==> config.mk <==
export PLATFORM = asap7
export DESIGN_NAME = button_sequence_capture
export DESIGN_NICKNAME = d
export VERILOG_FILES = /design/src/rtl/button_sequence_capture_pkg.sv /design/src/rtl/button_sequence_capture_debouncer.sv /design/src/rtl/button_sequence_capture.sv
export SDC_FILE = /design/constraint.sdc
export NUM_CORES = 1
export LEC_CHECK = 0
export BUFFER_PORTS_ARGS = -buffer_cell BUFx3_ASAP7_75t_R
export CORE_MARGIN = 1
export CORE_UTILIZATION = 40
export CORNER = TC
export CTS_CLUSTER_DIAMETER = 8
export CTS_CLUSTER_SIZE = 28
export DETAILED_ROUTE_END_ITERATION = 8
export GPL_ROUTABILITY_DRIVEN = 1
export SYNTH_ARGS = -nofsm -noshare
export SYNTH_HDL_FRONTEND = slang
export SYNTH_SLANG_ARGS = --single-unit
==> constraint.sdc <==
# times in ps, capacitances in fF
create_clock -name clk -period 410 [get_ports clk]
set_clock_uncertainty 10 [all_clocks]
set_input_delay 61.5 -clock clk [delete_from_list [all_inputs] [get_ports clk]]
set_output_delay 61.5 -clock clk [all_outputs]
set_load 5 [all_outputs]
==> src/rtl/button_sequence_capture_pkg.sv <==
// Shared constants, state encoding and helpers for the button sequence capture stage.
package button_sequence_capture_pkg;

  localparam int unsigned NUM_BUTTONS = 8;

  // One-hot difficulty level encodings.
  localparam logic [2:0] LV1 = 3'b001;
  localparam logic [2:0] LV2 = 3'b010;
  localparam logic [2:0] LV3 = 3'b100;

  // Sequence lengths per level.
  localparam logic [4:0] LEN_LV1 = 5'd8;
  localparam logic [4:0] LEN_LV2 = 5'd12;
  localparam logic [4:0] LEN_LV3 = 5'd16;

  // Cycles without a press before a capture gives up (10 s at 1 kHz).
  localparam int unsigned TIMEOUT_CYCLES = 10000;

  typedef enum logic [1:0] {
    IDLE,
    ARMED,
    CAPTURE,
    DONE
  } state_e;

  // Lowest set bit index; simultaneous presses resolve to the smallest button index.
  function automatic logic [2:0] lowest_index(input logic [NUM_BUTTONS-1:0] v);
    lowest_index = 3'd0;
    for (int i = NUM_BUTTONS - 1; i >= 0; i--) begin
      if (v[i]) lowest_index = i[2:0];
    end
  endfunction

endpackage

==> src/rtl/button_sequence_capture_debouncer.sv <==
// Single-button debouncer: level follows raw only after it has differed for
// DEBOUNCE_CYCLES consecutive cycles; rise pulses for one cycle on a 0->1 change.
module button_debouncer #(
  parameter int unsigned DEBOUNCE_CYCLES = 20
) (
  input  logic clk,
  input  logic rst,
  input  logic raw,
  output logic level,
  output logic rise
);

  localparam int unsigned CntW = (DEBOUNCE_CYCLES > 1) ? $clog2(DEBOUNCE_CYCLES) : 1;

  logic [CntW-1:0] cnt_q;

  // Count while raw disagrees with the debounced level; commit on the last count.
  always_ff @(posedge clk or negedge rst) begin
    if (!rst) begin
      cnt_q <= '0;
      level <= 1'b0;
      rise  <= 1'b0;
    end else begin
      rise <= 1'b0;
      if (raw == level) begin
        cnt_q <= '0;
      end else if (cnt_q == CntW'(DEBOUNCE_CYCLES - 1)) begin
        cnt_q <= '0;
        level <= raw;
        rise  <= raw;
      end else begin
        cnt_q <= cnt_q + 1'b1;
      end
    end
  end

endmodule

==> src/rtl/button_sequence_capture.sv <==
// Button sequence capture: debounces 8 player buttons and records the index of each
// distinct press into up to 16 slots, sized by the one-hot level latched at start.
// Optional idle timeout in CAPTURE: define BUTTON_SEQUENCE_CAPTURE_TIMEOUT_EN.
module button_sequence_capture
  import button_sequence_capture_pkg::*;
#(
  parameter int unsigned DEBOUNCE_CYCLES = 20,
  parameter int unsigned MAX_LEN         = 16,
  parameter int unsigned IDX_W           = 3
) (
  input  logic                     clk,
  input  logic                     rst,
  input  logic                     enable,
  input  logic [2:0]               level,
  input  logic [NUM_BUTTONS-1:0]   buttons,
  output logic [MAX_LEN*IDX_W-1:0] seq,
  output logic [4:0]               press_count,
  output logic [NUM_BUTTONS-1:0]   press_led,
`ifdef BUTTON_SEQUENCE_CAPTURE_TIMEOUT_EN
  output logic                     timeout,
`endif
  output logic                     end_signal
);

  state_e                 state;
  logic                   enable_q;
  logic [4:0]             target;
  logic [NUM_BUTTONS-1:0] deb_level;
  logic [NUM_BUTTONS-1:0] deb_rise;
  logic                   en_rise;
  logic                   level_ok;
  logic [4:0]             level_len;
  logic [IDX_W-1:0]       sel_idx;
  logic [NUM_BUTTONS-1:0] sel_onehot;

`ifdef BUTTON_SEQUENCE_CAPTURE_TIMEOUT_EN
  logic [13:0] idle_cnt;
  logic        to_hit;
`endif

  for (genvar i = 0; i < NUM_BUTTONS; i++) begin : g_deb
    button_debouncer #(
      .DEBOUNCE_CYCLES(DEBOUNCE_CYCLES)
    ) u_deb (
      .clk  (clk),
      .rst  (rst),
      .raw  (buttons[i]),
      .level(deb_level[i]),
      .rise (deb_rise[i])
    );
  end

  // Decode start conditions and the winning press of this cycle.
  always_comb begin
    en_rise    = enable & ~enable_q;
    level_ok   = 1'b1;
    level_len  = LEN_LV1;
    unique case (level)
      LV1:     level_len = LEN_LV1;
      LV2:     level_len = LEN_LV2;
      LV3:     level_len = LEN_LV3;
      default: level_ok  = 1'b0;
    endcase
    sel_idx    = IDX_W'(lowest_index(deb_rise));
    sel_onehot = NUM_BUTTONS'(1) << sel_idx;
  end

  // Capture FSM with registered outputs.
  always_ff @(posedge clk or negedge rst) begin
    if (!rst) begin
      state       <= IDLE;
      enable_q    <= 1'b0;
      target      <= '0;
      seq         <= '0;
      press_count <= '0;
      press_led   <= '0;
      end_signal  <= 1'b0;
`ifdef BUTTON_SEQUENCE_CAPTURE_TIMEOUT_EN
      idle_cnt    <= '0;
      to_hit      <= 1'b0;
      timeout     <= 1'b0;
`endif
    end else begin
      enable_q <= enable;
      unique case (state)
        IDLE: begin
          if (en_rise && level_ok) begin
            target      <= level_len;
            seq         <= '0;
            press_count <= '0;
            press_led   <= '0;
            state       <= ARMED;
          end
        end
        ARMED: begin
          // Hold off until every button is released so pre-held buttons do not count.
          if (!enable) begin
            state <= IDLE;
          end else if (deb_level == '0) begin
            state <= CAPTURE;
`ifdef BUTTON_SEQUENCE_CAPTURE_TIMEOUT_EN
            idle_cnt <= '0;
`endif
          end
        end
        CAPTURE: begin
          if (!enable) begin
            state     <= IDLE;
            press_led <= '0;
          end else if (|deb_rise) begin
            seq[press_count[3:0]*IDX_W +: IDX_W] <= sel_idx;
            press_count <= press_count + 5'd1;
`ifdef BUTTON_SEQUENCE_CAPTURE_TIMEOUT_EN
            idle_cnt <= '0;
`endif
            if (press_count + 5'd1 == target) begin
              state     <= DONE;
              press_led <= '0;
            end else begin
              press_led <= sel_onehot;
            end
          end else begin
            press_led <= press_led & deb_level;
`ifdef BUTTON_SEQUENCE_CAPTURE_TIMEOUT_EN
            if (idle_cnt == 14'(TIMEOUT_CYCLES - 1)) begin
              state     <= DONE;
              to_hit    <= 1'b1;
              press_led <= '0;
            end else begin
              idle_cnt <= idle_cnt + 14'd1;
            end
`endif
          end
        end
        DONE: begin
          press_led <= '0;
          if (!enable) begin
            state      <= IDLE;
            end_signal <= 1'b0;
`ifdef BUTTON_SEQUENCE_CAPTURE_TIMEOUT_EN
            timeout    <= 1'b0;
            to_hit     <= 1'b0;
`endif
          end else begin
            end_signal <= 1'b1;
`ifdef BUTTON_SEQUENCE_CAPTURE_TIMEOUT_EN
            timeout    <= to_hit;
`endif
          end
        end
        default: state <= IDLE;
      endcase
    end
  end

endmodule

# Yosys cells after proc, flatten, opt, wreduce, memory -nomap -nowiden
# Cells that the tools add are included.
# word_totals
elab_cells,170
reg_bits,126
# op_classes
shifts,3
muxes,65
addsub,10
n_reduce_logical,19
n_eq_ne,30
bitwise_logic,11
n_mul,1
# ops
op,n
$mux W48,3
$pmux W48 S2,1
$mux W5,19
$bwmux W48,1
$shift A3 B34 Y48 const A,1
$shiftx A3 B34 Y48,1
$add A5 B1 Y5 const B,9
$eq A5 B5 Y1 const B,8
$neg A6 Y34,1
$mux W8,4
$mux W3,8
$pmux W8 S3,1
$pmux W5 S2,2
$reduce_and A2 Y1,10
$mux W1,18
$mux W2,7
$ne A3 B3 Y1 const B,3
$not A1 Y1,9
$and A8 B8 Y8,1
$eq A1 B1 Y1,8
$logic_not A8 Y1,1
$ne A2 B2 Y1 const B,4
$pmux W2 S4,1
$reduce_or A8 Y1,1
16 further kinds,17

# Depth between registers and ports, before layout
# Gate-level depths: netlist of run 1.
# depth
depth_word,13
mapped_depth,8
mapped_depth_nobuf,5

# Hierarchy
# Synthesis of run 1 repeated with hierarchy kept, for this count alone.
# hier_totals
hier_cells,634
hier_area_um2,92.889
# by_module_without_submodules
mod,seq_area_each_um2,instances,cells_per_inst,area_per_inst_um2
button_sequence_capture,25.777,1,370,52.182
button_debouncer,2.654,8,33,5.088

# Worst setup path before layout of run 1
# Ideal clock, no wire load.
# synth_path
path_type,flip-flop to flip-flop
from,register g_deb[0].u_deb.rise
to,register seq[15]
period_less_slack_ps,281.2
stages_incl_launch_ff,8
arrival_time_ps,252.4
required_ps,381.2
path_slack_ps,128.8
setup_time_ps,18.8
path_cell_list,DFFASRHQNx1 > AND4x1 > AOI211x1 > BUFx6f > BUFx6f > OA22x2 > NOR2x1 > AO21x2
# synth_between
elab_chain_len,6
elab_cells_between_ends,9
cone_classes,1 x eq/ne; 1 x shift; 5 x mux; 2 x reduce/logical
# synth_lines
element,line_no,text
start: declaration,button_sequence_capture_debouncer.sv:10,output logic rise
start signal: assignment,button_sequence_capture_debouncer.sv:30,rise <= raw;
$mux W3,button_sequence_capture_pkg.sv:30,if (v[i]) lowest_index = i[2:0];
$shiftx A3 B34 Y48,button_sequence_capture.sv:111,seq[press_count[3:0]*IDX_W +: IDX_W] <= sel_idx;
$bwmux W48,button_sequence_capture.sv:111,
$mux W48,button_sequence_capture.sv:110,end else if (|deb_rise) begin
$mux W48,button_sequence_capture.sv:107,if (!enable) begin
$pmux W48 S2,button_sequence_capture.sv:85,unique case (state)
end signal: indexed assignment,button_sequence_capture.sv:111,
end: declaration,button_sequence_capture.sv:16,"output logic [MAX_LEN*IDX_W-1:0] seq,"
# Several ways; a longest one is shown, not always the timed one. The select of a mux whose other input is x is not followed.
# A chain may end at the register's enable or synchronous reset.

# Final worst setup path of run 1
# layout_path
from,register press_count[3]
to,output port press_count[3]
# layout_lines
element,line_no,text
start: declaration,button_sequence_capture.sv:17,"output logic [4:0] press_count,"
start signal: assignment,button_sequence_capture.sv:112,press_count <= press_count + 5'd1;
# No word-level cell between the ends.

==> results of run 1 <==
[worst max-delay path, stage by stage, from the launching register on]
cell	delay, ps
DFFASRHQNx1_ASAP7_75t_R	89
INVx1_ASAP7_75t_R	68
BUFx3_ASAP7_75t_R	41
[per-layer routing]
metal  routed length (µm)  vias to the layer above
M7                      0                        -
M6                      0                        0
M5                     46                        0
M4                    130                       66
M3                    966                      325
M2                    733                     3691
M1                      -                     2464
[cells in the final DEF, fill, tap and decap left out, types with 3 or more instances in the layout]
cell type | netlist | layout
OR3x1_ASAP7_75t_R | 13 | 13
OR4x1_ASAP7_75t_R | 15 | 15
BUFx10_ASAP7_75t_R | 0 | 18
OAI22x1_ASAP7_75t_R | 13 | 13
OA21x2_ASAP7_75t_R | 24 | 24
BUFx3_ASAP7_75t_R | 2 | 82
INVx4_ASAP7_75t_R | 0 | 5
OAI21x1_ASAP7_75t_R | 9 | 9
INVx3_ASAP7_75t_R | 0 | 4
AOI21x1_ASAP7_75t_R | 4 | 4
AND3x1_ASAP7_75t_R | 34 | 34
OR2x2_ASAP7_75t_R | 6 | 6
NOR2x1_ASAP7_75t_R | 29 | 29
NAND2x1_ASAP7_75t_R | 19 | 19
OA211x2_ASAP7_75t_R | 5 | 5
AO21x1_ASAP7_75t_R | 46 | 46
AND4x1_ASAP7_75t_R | 20 | 20
AND2x2_ASAP7_75t_R | 57 | 57
DFFASRHQNx1_ASAP7_75t_R | 124 | 124
BUFx2_ASAP7_75t_R | 15 | 18
XNOR2x2_ASAP7_75t_R | 16 | 16
OA22x2_ASAP7_75t_R | 7 | 7
AO21x2_ASAP7_75t_R | 3 | 3
XOR2x2_ASAP7_75t_R | 12 | 12
AO32x1_ASAP7_75t_R | 31 | 31
TIEHIx1_ASAP7_75t_R | 1 | 124
INVx1_ASAP7_75t_R | 112 | 112
[power groups by stage]
stage / logic [W] / clock network, W / registers (W)
5_1_grt: 0.0000844 / 0.000388 / 0.000234
3_5_place_dp: 0.0000768 / 0 / 0.000238
6_report: 0.0000799 / 0.000372 / 0.000233
3_3_place_gp: 0.0000762 / 0 / 0.000238
4_1_cts: 0.0000793 / 0.000377 / 0.000233
2_1_floorplan: 0.0000585 / 0 / 0.000236
[stage by stage]
stage | instance area, µm² | hold slack, ps
2_1_floorplan | 98.53 | 30.34
3_3_place_gp | 107.3 | 47.66
3_5_place_dp | 107.3 | 47.28
4_1_cts | 113.4 | 0.1581
5_1_grt | 113.6 | 0.007015
6_report | 113.6 | 4.108
[flip-flops by register name (all words and copies together) (netlist names)]
register	flops
seq	48
g_deb.u_deb.cnt_q	40
g_deb.u_deb.level	8
g_deb.u_deb.rise	8
press_led	8
press_count	5
target	3
state	2
enable_q	1
end_signal	1
[cell type report]
type                            count  area, µm²  area share [%]
Sequential cell                   124      47.01           41.39
Inverter                          112      4.899           4.313
Clock inverter                     12      1.050          0.9243
Tap cell                          112      3.266           2.875
Clock buffer                       20      3.951           3.479
Timing Repair Buffer              102      8.777           7.728
Tie cell                          124      5.424           4.775
Multi-Input combinational cell    376      39.21           34.52
[worst max-delay path by stage]
| stage | startpoint | to | slack (ps) | depth (start not counted) |
|---|---|---|---|---|
| 2_1_floorplan | g_deb[0].u_deb.rise | seq[15] | 129 | 7 |
| 3_3_place_gp | g_deb[4].u_deb.rise | seq[26] | 91 | 6 |
| 3_5_place_dp | g_deb[4].u_deb.rise | seq[26] | 90 | 6 |
| 4_1_cts | press_count[3] | press_count[3] | 51 | 2 |
| 5_1_grt | press_count[3] | press_count[3] | 39 | 2 |
| 6_report | press_count[3] | press_count[3] | 53 | 2 |
[kinds of logic after synthesis]
logic type      after synthesis
simple gates                199
xor+xnor                     30
other cells                   1
flops                       124
buf+inv                     134
compound gates              147
[repair_timing]
action	4_1_cts	5_1_grt
gates resized for setup	0	0
hold buffers	15	3
hold endpoints to repair	54	3
==> flow_summary.ini, run 1 <==
[logic_synthesis]
synth.distinct_cells = 34
synth_sequential_area_ratio_pct = 50.46
synth.avg_cell_area_um2 = 0.1467
post-synth-top-count-cell = DFFASRHQNx1_ASAP7_75t_R
synth.cell_area_um2 = 93.15
synth_xor_area_share_pct = 5.196
synth.top_cells.by_count = DFFASRHQNx1_ASAP7_75t_R, INVx1_ASAP7_75t_R, AND2x2_ASAP7_75t_R, AO21x1_ASAP7_75t_R, AND3x1_ASAP7_75t_R
yosys_most_used_dff = DFFASRHQNx1_ASAP7_75t_R
yosys.area_share.simple_pct = 19.53
synthDominantCellAreaShare_pct = 50.46
synth_top_area_cell = DFFASRHQNx1_ASAP7_75t_R
largest_family_of_logic_cells_by_synthesized_area = simple AND/OR/NAND/NOR gates
ys_seq_elements = 124
synth-async-reset-ratio_pct = 100.0
yosysWarnings = 1
post_synth_main_area_contributors = DFFASRHQNx1_ASAP7_75t_R, AND2x2_ASAP7_75t_R, INVx1_ASAP7_75t_R
synth-compound-area-share_pct = 17.36
syn_inst = 635
post_synthesis_share_of_cell_area_spent_on_full_adders_half_adders_and_majority_gates_pct = 0

[clocking]
cts_buffers = 17
worst_skew_pair.late_latency_ps = 85
cts_tree = built
htree_levels = 4
clkSlewWorstSetupHoldPaths_ps = 15
postCtsSetupRepairBufs = 0
cts_num_sinks = 124
cts-root-buf = BUFx4_ASAP7_75t_R
clockBufferDepth = 2

[worst_setup_path]
worst-endpoint-required_ps = 339
regToRegSetupSlack_ps = 87
r2r.worst_path.cells = 6
critPathMaxFanout = 14
worst_ep_arrival_time_ps = 286
worstSetupPathType = register to primary output
regToRegEndpoint = seq[25]
timing.rr.start = state[0]
endpoint_kind = primary output
worst_setup_path_start_kind = register

[finish]
flow.area_growth_from_synthesis_pct = 21.93
layout_cell_share_with_drive_strength_beyond_1_pct = 30.80
finish.utilization_pct = 49.33
n_fill_cell = 1208
finish.net_count = 871
instances_no_fill = 982
antenna_cells_inserted = 0

[placed_design]
globalplace.congestion = 0.5652
place.detailed.instances = 932
placement.setup.worst_slack_ps = 89.74
port_buf_inserts = 75
dp_wirelength_mm = 1.368

[die]
die_width_um = 17.26
rows = 56
die_area_um2 = 297.9
floorplan.io_pins = 76
initial_core_util_pct = 40.46
die_y_um = 17.26
core_um2 = 230.2

[pwr]
power.share.combinational_pct = 11.7
power.sequential.fraction_pct = 34.0
powerDensity_nw_per_um2 = 6032
netSwitchingPower_w = 0.0002172
p_leak_nw = 91.14
p_sw_share_pct = 31.70
totalPowerFinal_w = 0.0006851
power_frac_clock_pct = 54.3
internal-power_w = 0.0004679
worst_ir_drop_vdd_mv = 2.257

[drt]
length_of_the_first_detailed_routing_pass_in_iterations = 4
route.detailed.drc = 0
route.detailed.wl_per_inst_um = 1.910
number_of_routed_nets_with_antenna_violations = 0
wl_mm = 1.876
vias = 6546
detail_route.iter0.violations = 168
detail_route.vias_per_cell = 6.666

[run]
maxCapViolCount = 0

[global_routing]
globalRoute.totalOverflow = 0
busiest_layer = M2
vias_in_the_first_global_route = 6110
groute.layer.m2.usage_pct = 17.56
grtUsagem3_pct = 16.27
groute.usage.overall_pct = 7.791
grt.m4_usage_pct = 2.084
pin_count_of_the_biggest_net_entering_global_routing = 53
grt_first_pass_wirelength_mm = 3.022

[worst_hold_path]
hold-path-cell-count = 3
min-delay-start = buttons[4]
hold-path-endpoint = g_deb[4].u_deb.rise
min-delay-path-class = primary input to register

[timing]
hold_viol_final = 0
max_slew_margin_pct = 46.29
rsz_0062_raised_after_global_routing = false
setup_ws_ps = 52.60
timing.final.crit_share_pct = 87.17
worst_slew_pin_slew_ps = 171.9
timing.final.max_slew_violations = 0
achievable-frequency_mhz = 2798
setup_viol = 0
finalWorstPathRequiredPeriod_ps = 357.4
totalNegativeSetupSlack_ps = 0

[status]
run_status = finished, final reports clean
Power figures use the tool's default switching activity.
==> inputs of run 2 (changes only) <==
--- a/config.mk
+++ b/config.mk
@@ -13,6 +13,7 @@
 export CTS_CLUSTER_SIZE = 28
 export DETAILED_ROUTE_END_ITERATION = 8
 export GPL_ROUTABILITY_DRIVEN = 1
+export PLACE_DENSITY_LB_ADDON = 0.3
 export SYNTH_ARGS = -nofsm -noshare
 export SYNTH_HDL_FRONTEND = slang
 export SYNTH_SLANG_ARGS = --single-unit
==> flow_summary.ini, run 2 (synthesis gave the netlist of run 1 again) <==
[drt]
route.detailed.wl_per_inst_um = 1.840
vias = 6432
dr_wl_m3_um = 888
wl_mm = 1.800
route.detailed.drc = 0
detail_route.iter0.violations = 104
m2Wirelength_um = 716
detail_route.vias_per_cell = 6.577
m4WireLength_um = 157
length_of_the_first_detailed_routing_pass_in_iterations = 4
number_of_routed_nets_with_antenna_violations = 0

[clocking]
worst_skew_pair.late_latency_ps = 83
cts_num_sinks = 124
clockBufferDepth = 2
cts_buffers = 17
cts-root-buf = BUFx4_ASAP7_75t_R
htree_levels = 4
cts_tree = built
postCtsSetupRepairBufs = 0
clkSlewWorstSetupHoldPaths_ps = 14

[finish]
layout_cell_share_with_drive_strength_beyond_1_pct = 30.48
antenna_cells_inserted = 0
most_frequent_cells_in_the_layout = DFFASRHQNx1_ASAP7_75t_R, TIEHIx1_ASAP7_75t_R, INVx1_ASAP7_75t_R, BUFx3_ASAP7_75t_R, AND2x2_ASAP7_75t_R
final_area_um2 = 113.4
finish.net_count = 868
largest_reg_flops = 48
instances_no_fill = 978
finish.utilization_pct = 49.25
registers.top_by_ff_count = seq
flow.area_growth_from_synthesis_pct = 21.72
biggestRegsByFlops = seq: 48 flops, g_deb.u_deb.cnt_q: 40 flops

[worst_setup_path]
r2r.worst_path.cells = 5
worstSetupPathType = register to primary output
cp_slowest_cell = DFFASRHQNx1_ASAP7_75t_R
worst_setup_path_start_kind = register
max_stage_delay_ps = 110
crit_cells = 2
regToRegSetupSlack_ps = 78
worstPathCellList = INVx1, BUFx3
timing.critical_path.from = press_count[3]
critPathMaxFanout = 17
cp.buffers_inverters = 2
path_delay_family = buffers and inverters
timing.rr.start = press_count[3]
worst_ep_arrival_time_ps = 314
worst-endpoint-required_ps = 339
endpoint_kind = primary output

[pwr]
totalPowerFinal_w = 0.0006911
p_leak_nw = 90.79
power.sequential.fraction_pct = 33.7
power_frac_clock_pct = 54.8
power.share.combinational_pct = 11.5
p_sw_share_pct = 28.64
worst_ir_drop_vdd_mv = 2.768
powerDensity_nw_per_um2 = 6095
internal-power_w = 0.0004931
netSwitchingPower_w = 0.0001979

[timing]
hold_viol_final = 0
finalWorstPathRequiredPeriod_ps = 385.8
timing.final.crit_share_pct = 94.10
worst_slew_pin_slew_ps = 134.9
timing.final.max_slew_violations = 0
totalNegativeSetupSlack_ps = 0
rsz_0062_raised_after_global_routing = false
max_slew_margin_pct = 57.84
setup_viol = 0
achievable-frequency_mhz = 2592

[die]
die_width_um = 17.26
core_um2 = 230.2
floorplan.io_pins = 76
rows = 56
die_y_um = 17.26
die_area_um2 = 297.9
initial_core_util_pct = 40.46

[worst_hold_path]
min-delay-path-class = primary input to register
min-delay-start = level[1]
hold-path-cell-count = 3

[placed_design]
port_buf_inserts = 75
dp_wirelength_mm = 1.300
place.detailed.instances = 931
placedInstanceArea_um2 = 107.1
globalplace.congestion = 0.5475

[global_routing]
groute.usage.overall_pct = 7.412
grt_first_pass_wirelength_mm = 2.906
vias_in_the_first_global_route = 5918
globalRoute.totalOverflow = 0
pin_count_of_the_biggest_net_entering_global_routing = 60

[run]
maxCapViolCount = 0

[status]
run_status = finished, final reports clean
[run 2: per-layer routing]
metal  vias up  track usage, %  share of wire, %
M6           0               0                 0
M7           -               0                 0
M5           0           1.887               2.1
M2        3579           17.40                40
M1        2457               -                 -
M3         347           14.63                49
M4          49           2.539               8.7
[run 2: power by group through the flow]
stage / Sequential, W / Clock (W) / Combinational (W)
5_1_grt: 0.000234 / 0.000396 / 0.0000838
4_1_cts: 0.000233 / 0.000383 / 0.0000792
6_report: 0.000233 / 0.000378 / 0.0000795
3_5_place_dp: 0.000238 / 0 / 0.0000766
2_1_floorplan: 0.000236 / 0 / 0.0000585
3_3_place_gp: 0.000238 / 0 / 0.0000763
[run 2: through the flow]
step	worst slack, ps	hold slack (ps)
final	24.18	3.468
after global routing	12.46	0.09930
after CTS	23.59	1.264
after detailed placement	84.81	49.34
after global placement	89.70	49.19
after floorplan	128.8	30.34
[run 2: final timing paths]
| check | endpoint |
|---|---|
| min in group asynchronous | seq[31] |
| min reg2reg | seq[13] |
| max in group asynchronous | seq[26] |
| max reg2reg | seq[27] |
| min | target[4] |
| max | press_count[3] |
[run 2: final cells by class]
class,count,area (µm²)
clock buffer,27,4.797
clock inverter,4,0.3062
fill,1176,116.9
inverter,112,4.899
multi-input combinational,376,39.21
sequential,124,47.01
tap,112,3.266
tie,124,5.424
timing repair buffer,99,8.486
[run 2: tightest hold or removal path, delay by kind of cell]
kind	cells	cell delay, ps
AND/OR/NAND/NOR	1	21
buffers and inverters	1	17
AO/OA/AOI/OAI	1	9
[run 2: repair_timing]
action | 4_1_cts | 5_1_grt
hold buffers | 15 | 1
resized for setup | 0 | 0
endpoints found under the hold margin | 48 | 1
==> inputs of run 3 (changes only) <==
--- a/config.mk
+++ b/config.mk
@@ -9,6 +9,7 @@
 export CORE_MARGIN = 1
 export CORE_UTILIZATION = 40
 export CORNER = TC
+export CTS_BUF_LIST = BUFx4_ASAP7_75t_R BUFx8_ASAP7_75t_R
 export CTS_CLUSTER_DIAMETER = 8
 export CTS_CLUSTER_SIZE = 28
 export DETAILED_ROUTE_END_ITERATION = 8
==> flow_summary.ini, run 3 (synthesis gave the netlist of run 1 again) <==
[status]
run_status = finished, final reports clean

[timing]
timing.final.crit_share_pct = 92.19
hold_viol_final = 0
setup_viol = 0
totalNegativeSetupSlack_ps = 0
worst_slew_pin_slew_ps = 124.4
timing.hold.ws_ps = 8.502
max_slew_margin_pct = 61.14
finalWorstPathRequiredPeriod_ps = 378.0
timing.final.max_slew_violations = 0
achievable-frequency_mhz = 2646
rsz_0062_raised_after_global_routing = false

[worst_setup_path]
max_stage_delay_ps = 109
worstPathCellList = INVx1, BUFx3
regToRegSetupSlack_ps = 81
worst_setup_path_start_kind = register
critPathMaxFanout = 17
r2r.worst_path.cells = 5
endpoint_kind = primary output
regToRegEndpoint = seq[27]
worstSetupPathType = register to primary output
worst_ep_arrival_time_ps = 306
worst-endpoint-required_ps = 339
cp_slowest_cell = DFFASRHQNx1_ASAP7_75t_R
timing.rr.start = press_count[3]

[drt]
length_of_the_first_detailed_routing_pass_in_iterations = 4
detail_route.iter0.violations = 169
vias = 6505
m4WireLength_um = 170
m2Wirelength_um = 697
wl_mm = 1.785
dr_wl_m3_um = 876
detail_route.vias_per_cell = 6.658
route.detailed.drc = 0
route.detailed.wl_per_inst_um = 1.827
number_of_routed_nets_with_antenna_violations = 0

[finish]
most_frequent_cells_in_the_layout = DFFASRHQNx1_ASAP7_75t_R, TIEHIx1_ASAP7_75t_R, INVx1_ASAP7_75t_R, BUFx3_ASAP7_75t_R, AND2x2_ASAP7_75t_R
antenna_cells_inserted = 0
instances_no_fill = 977
flow.area_growth_from_synthesis_pct = 20.80
layout_cell_share_with_drive_strength_beyond_1_pct = 30.40
finish.net_count = 867
multiInputGateArea_um2 = 39.21
registers.top_by_ff_count = seq
finish.utilization_pct = 48.87
biggestRegsByFlops = seq: 48 flops, g_deb.u_deb.cnt_q: 40 flops
largest_reg_flops = 48
n_fill_cell = 1180
final-seq-area_um2 = 47.01

[die]
initial_core_util_pct = 40.46
die_width_um = 17.26
floorplan.io_pins = 76
core_um2 = 230.2
die_area_um2 = 297.9
die_y_um = 17.26
rows = 56

[worst_hold_path]
hold-path-endpoint = g_deb[0].u_deb.rise
hold-path-cell-count = 3
min-delay-path-class = primary input to register
min-delay-start = buttons[0]

[clocking]
cts_num_sinks = 124
htree_levels = 4
cts_tree = built
clockBufferDepth = 2
cts-root-buf = BUFx4_ASAP7_75t_R
cts_buffers = 17
clkSlewWorstSetupHoldPaths_ps = 16
postCtsSetupRepairBufs = 0
worst_skew_pair.late_latency_ps = 77

[pwr]
netSwitchingPower_w = 0.0001911
power_frac_clock_pct = 50.3
power.sequential.fraction_pct = 37.1
internal-power_w = 0.0004370
p_leak_nw = 89.07
power.share.combinational_pct = 12.6
worst_ir_drop_vdd_mv = 2.285
powerDensity_nw_per_um2 = 5583
p_sw_share_pct = 30.42

[global_routing]
pin_count_of_the_biggest_net_entering_global_routing = 60
grt_first_pass_wirelength_mm = 2.893
globalRoute.totalOverflow = 0
vias_in_the_first_global_route = 5927
groute.usage.overall_pct = 7.333

[placed_design]
port_buf_inserts = 75
globalplace.congestion = 0.5475
place.detailed.instances = 931
dp_wirelength_mm = 1.300

[run]
maxCapViolCount = 0
run 3: changes by cell type in the layout (fill, tap and decap cells not counted), sizes merged:
cell | previous run | this run
BUF | 126 | 122
INV | 116 | 119
run 3: metal layers:
layer,track usage [%],part of all wire (%),vias to the layer above
M1,-,-,2455
M2,17.34,39,3635
M3,14.45,49,362
M4,2.383,9.5,53
M5,1.887,2.2,0
M6,0,0,0
M7,0,0,-
run 3: cell type report:
cell class | count | share of cell area (%)
Clock inverter | 7 | 0.4276
Inverter | 112 | 4.353
Clock buffer | 24 | 3.408
Sequential cell | 124 | 41.77
Timing Repair Buffer | 98 | 7.476
Tap cell | 112 | 2.902
Tie cell | 124 | 4.820
Multi-Input combinational cell | 376 | 34.84
run 3: worst max path at each step:
stage               depth (start not counted)             end  slack [ps]           startpoint
global placement                            5    press_led[2]          90       press_count[3]
CTS                                         2  press_count[3]          29       press_count[3]
floorplan                                   7         seq[15]         129  g_deb[0].u_deb.rise
detailed placement                          5         seq[27]          85       press_count[3]
finish                                      2  press_count[3]          32       press_count[3]
global route                                2  press_count[3]          18       press_count[3]
run 3: per-stage QoR:
step                area [µm²]  setup slack, ps  total power, W
floorplan                98.53            128.8       0.0002943
global placement         107.1            89.70       0.0003142
detailed placement       107.1            84.81       0.0003145
CTS                      112.4            28.58       0.0006324
global route             112.5            17.97       0.0006498
finish                   112.5            32.03       0.0006282
run 3: power groups by stage:
stage	clock network, W	logic (W)	registers [W]
floorplan	0	0.0000585	0.000236
global placement	0	0.0000763	0.000238
detailed placement	0	0.0000766	0.000238
CTS	0.000321	0.0000789	0.000233
global route	0.000333	0.0000835	0.000234
finish	0.000316	0.0000792	0.000233
run 3: what timing repair did:
action,in CTS,in global routing
endpoints found under the hold margin,45,1
resized for setup,0,0
hold buffers,13,2
run 3: worst max-delay path: cells and delay by family, from the launching register on:
family                 cells  cell delay, ps
flip-flops                 1             109
buffers and inverters      2             118
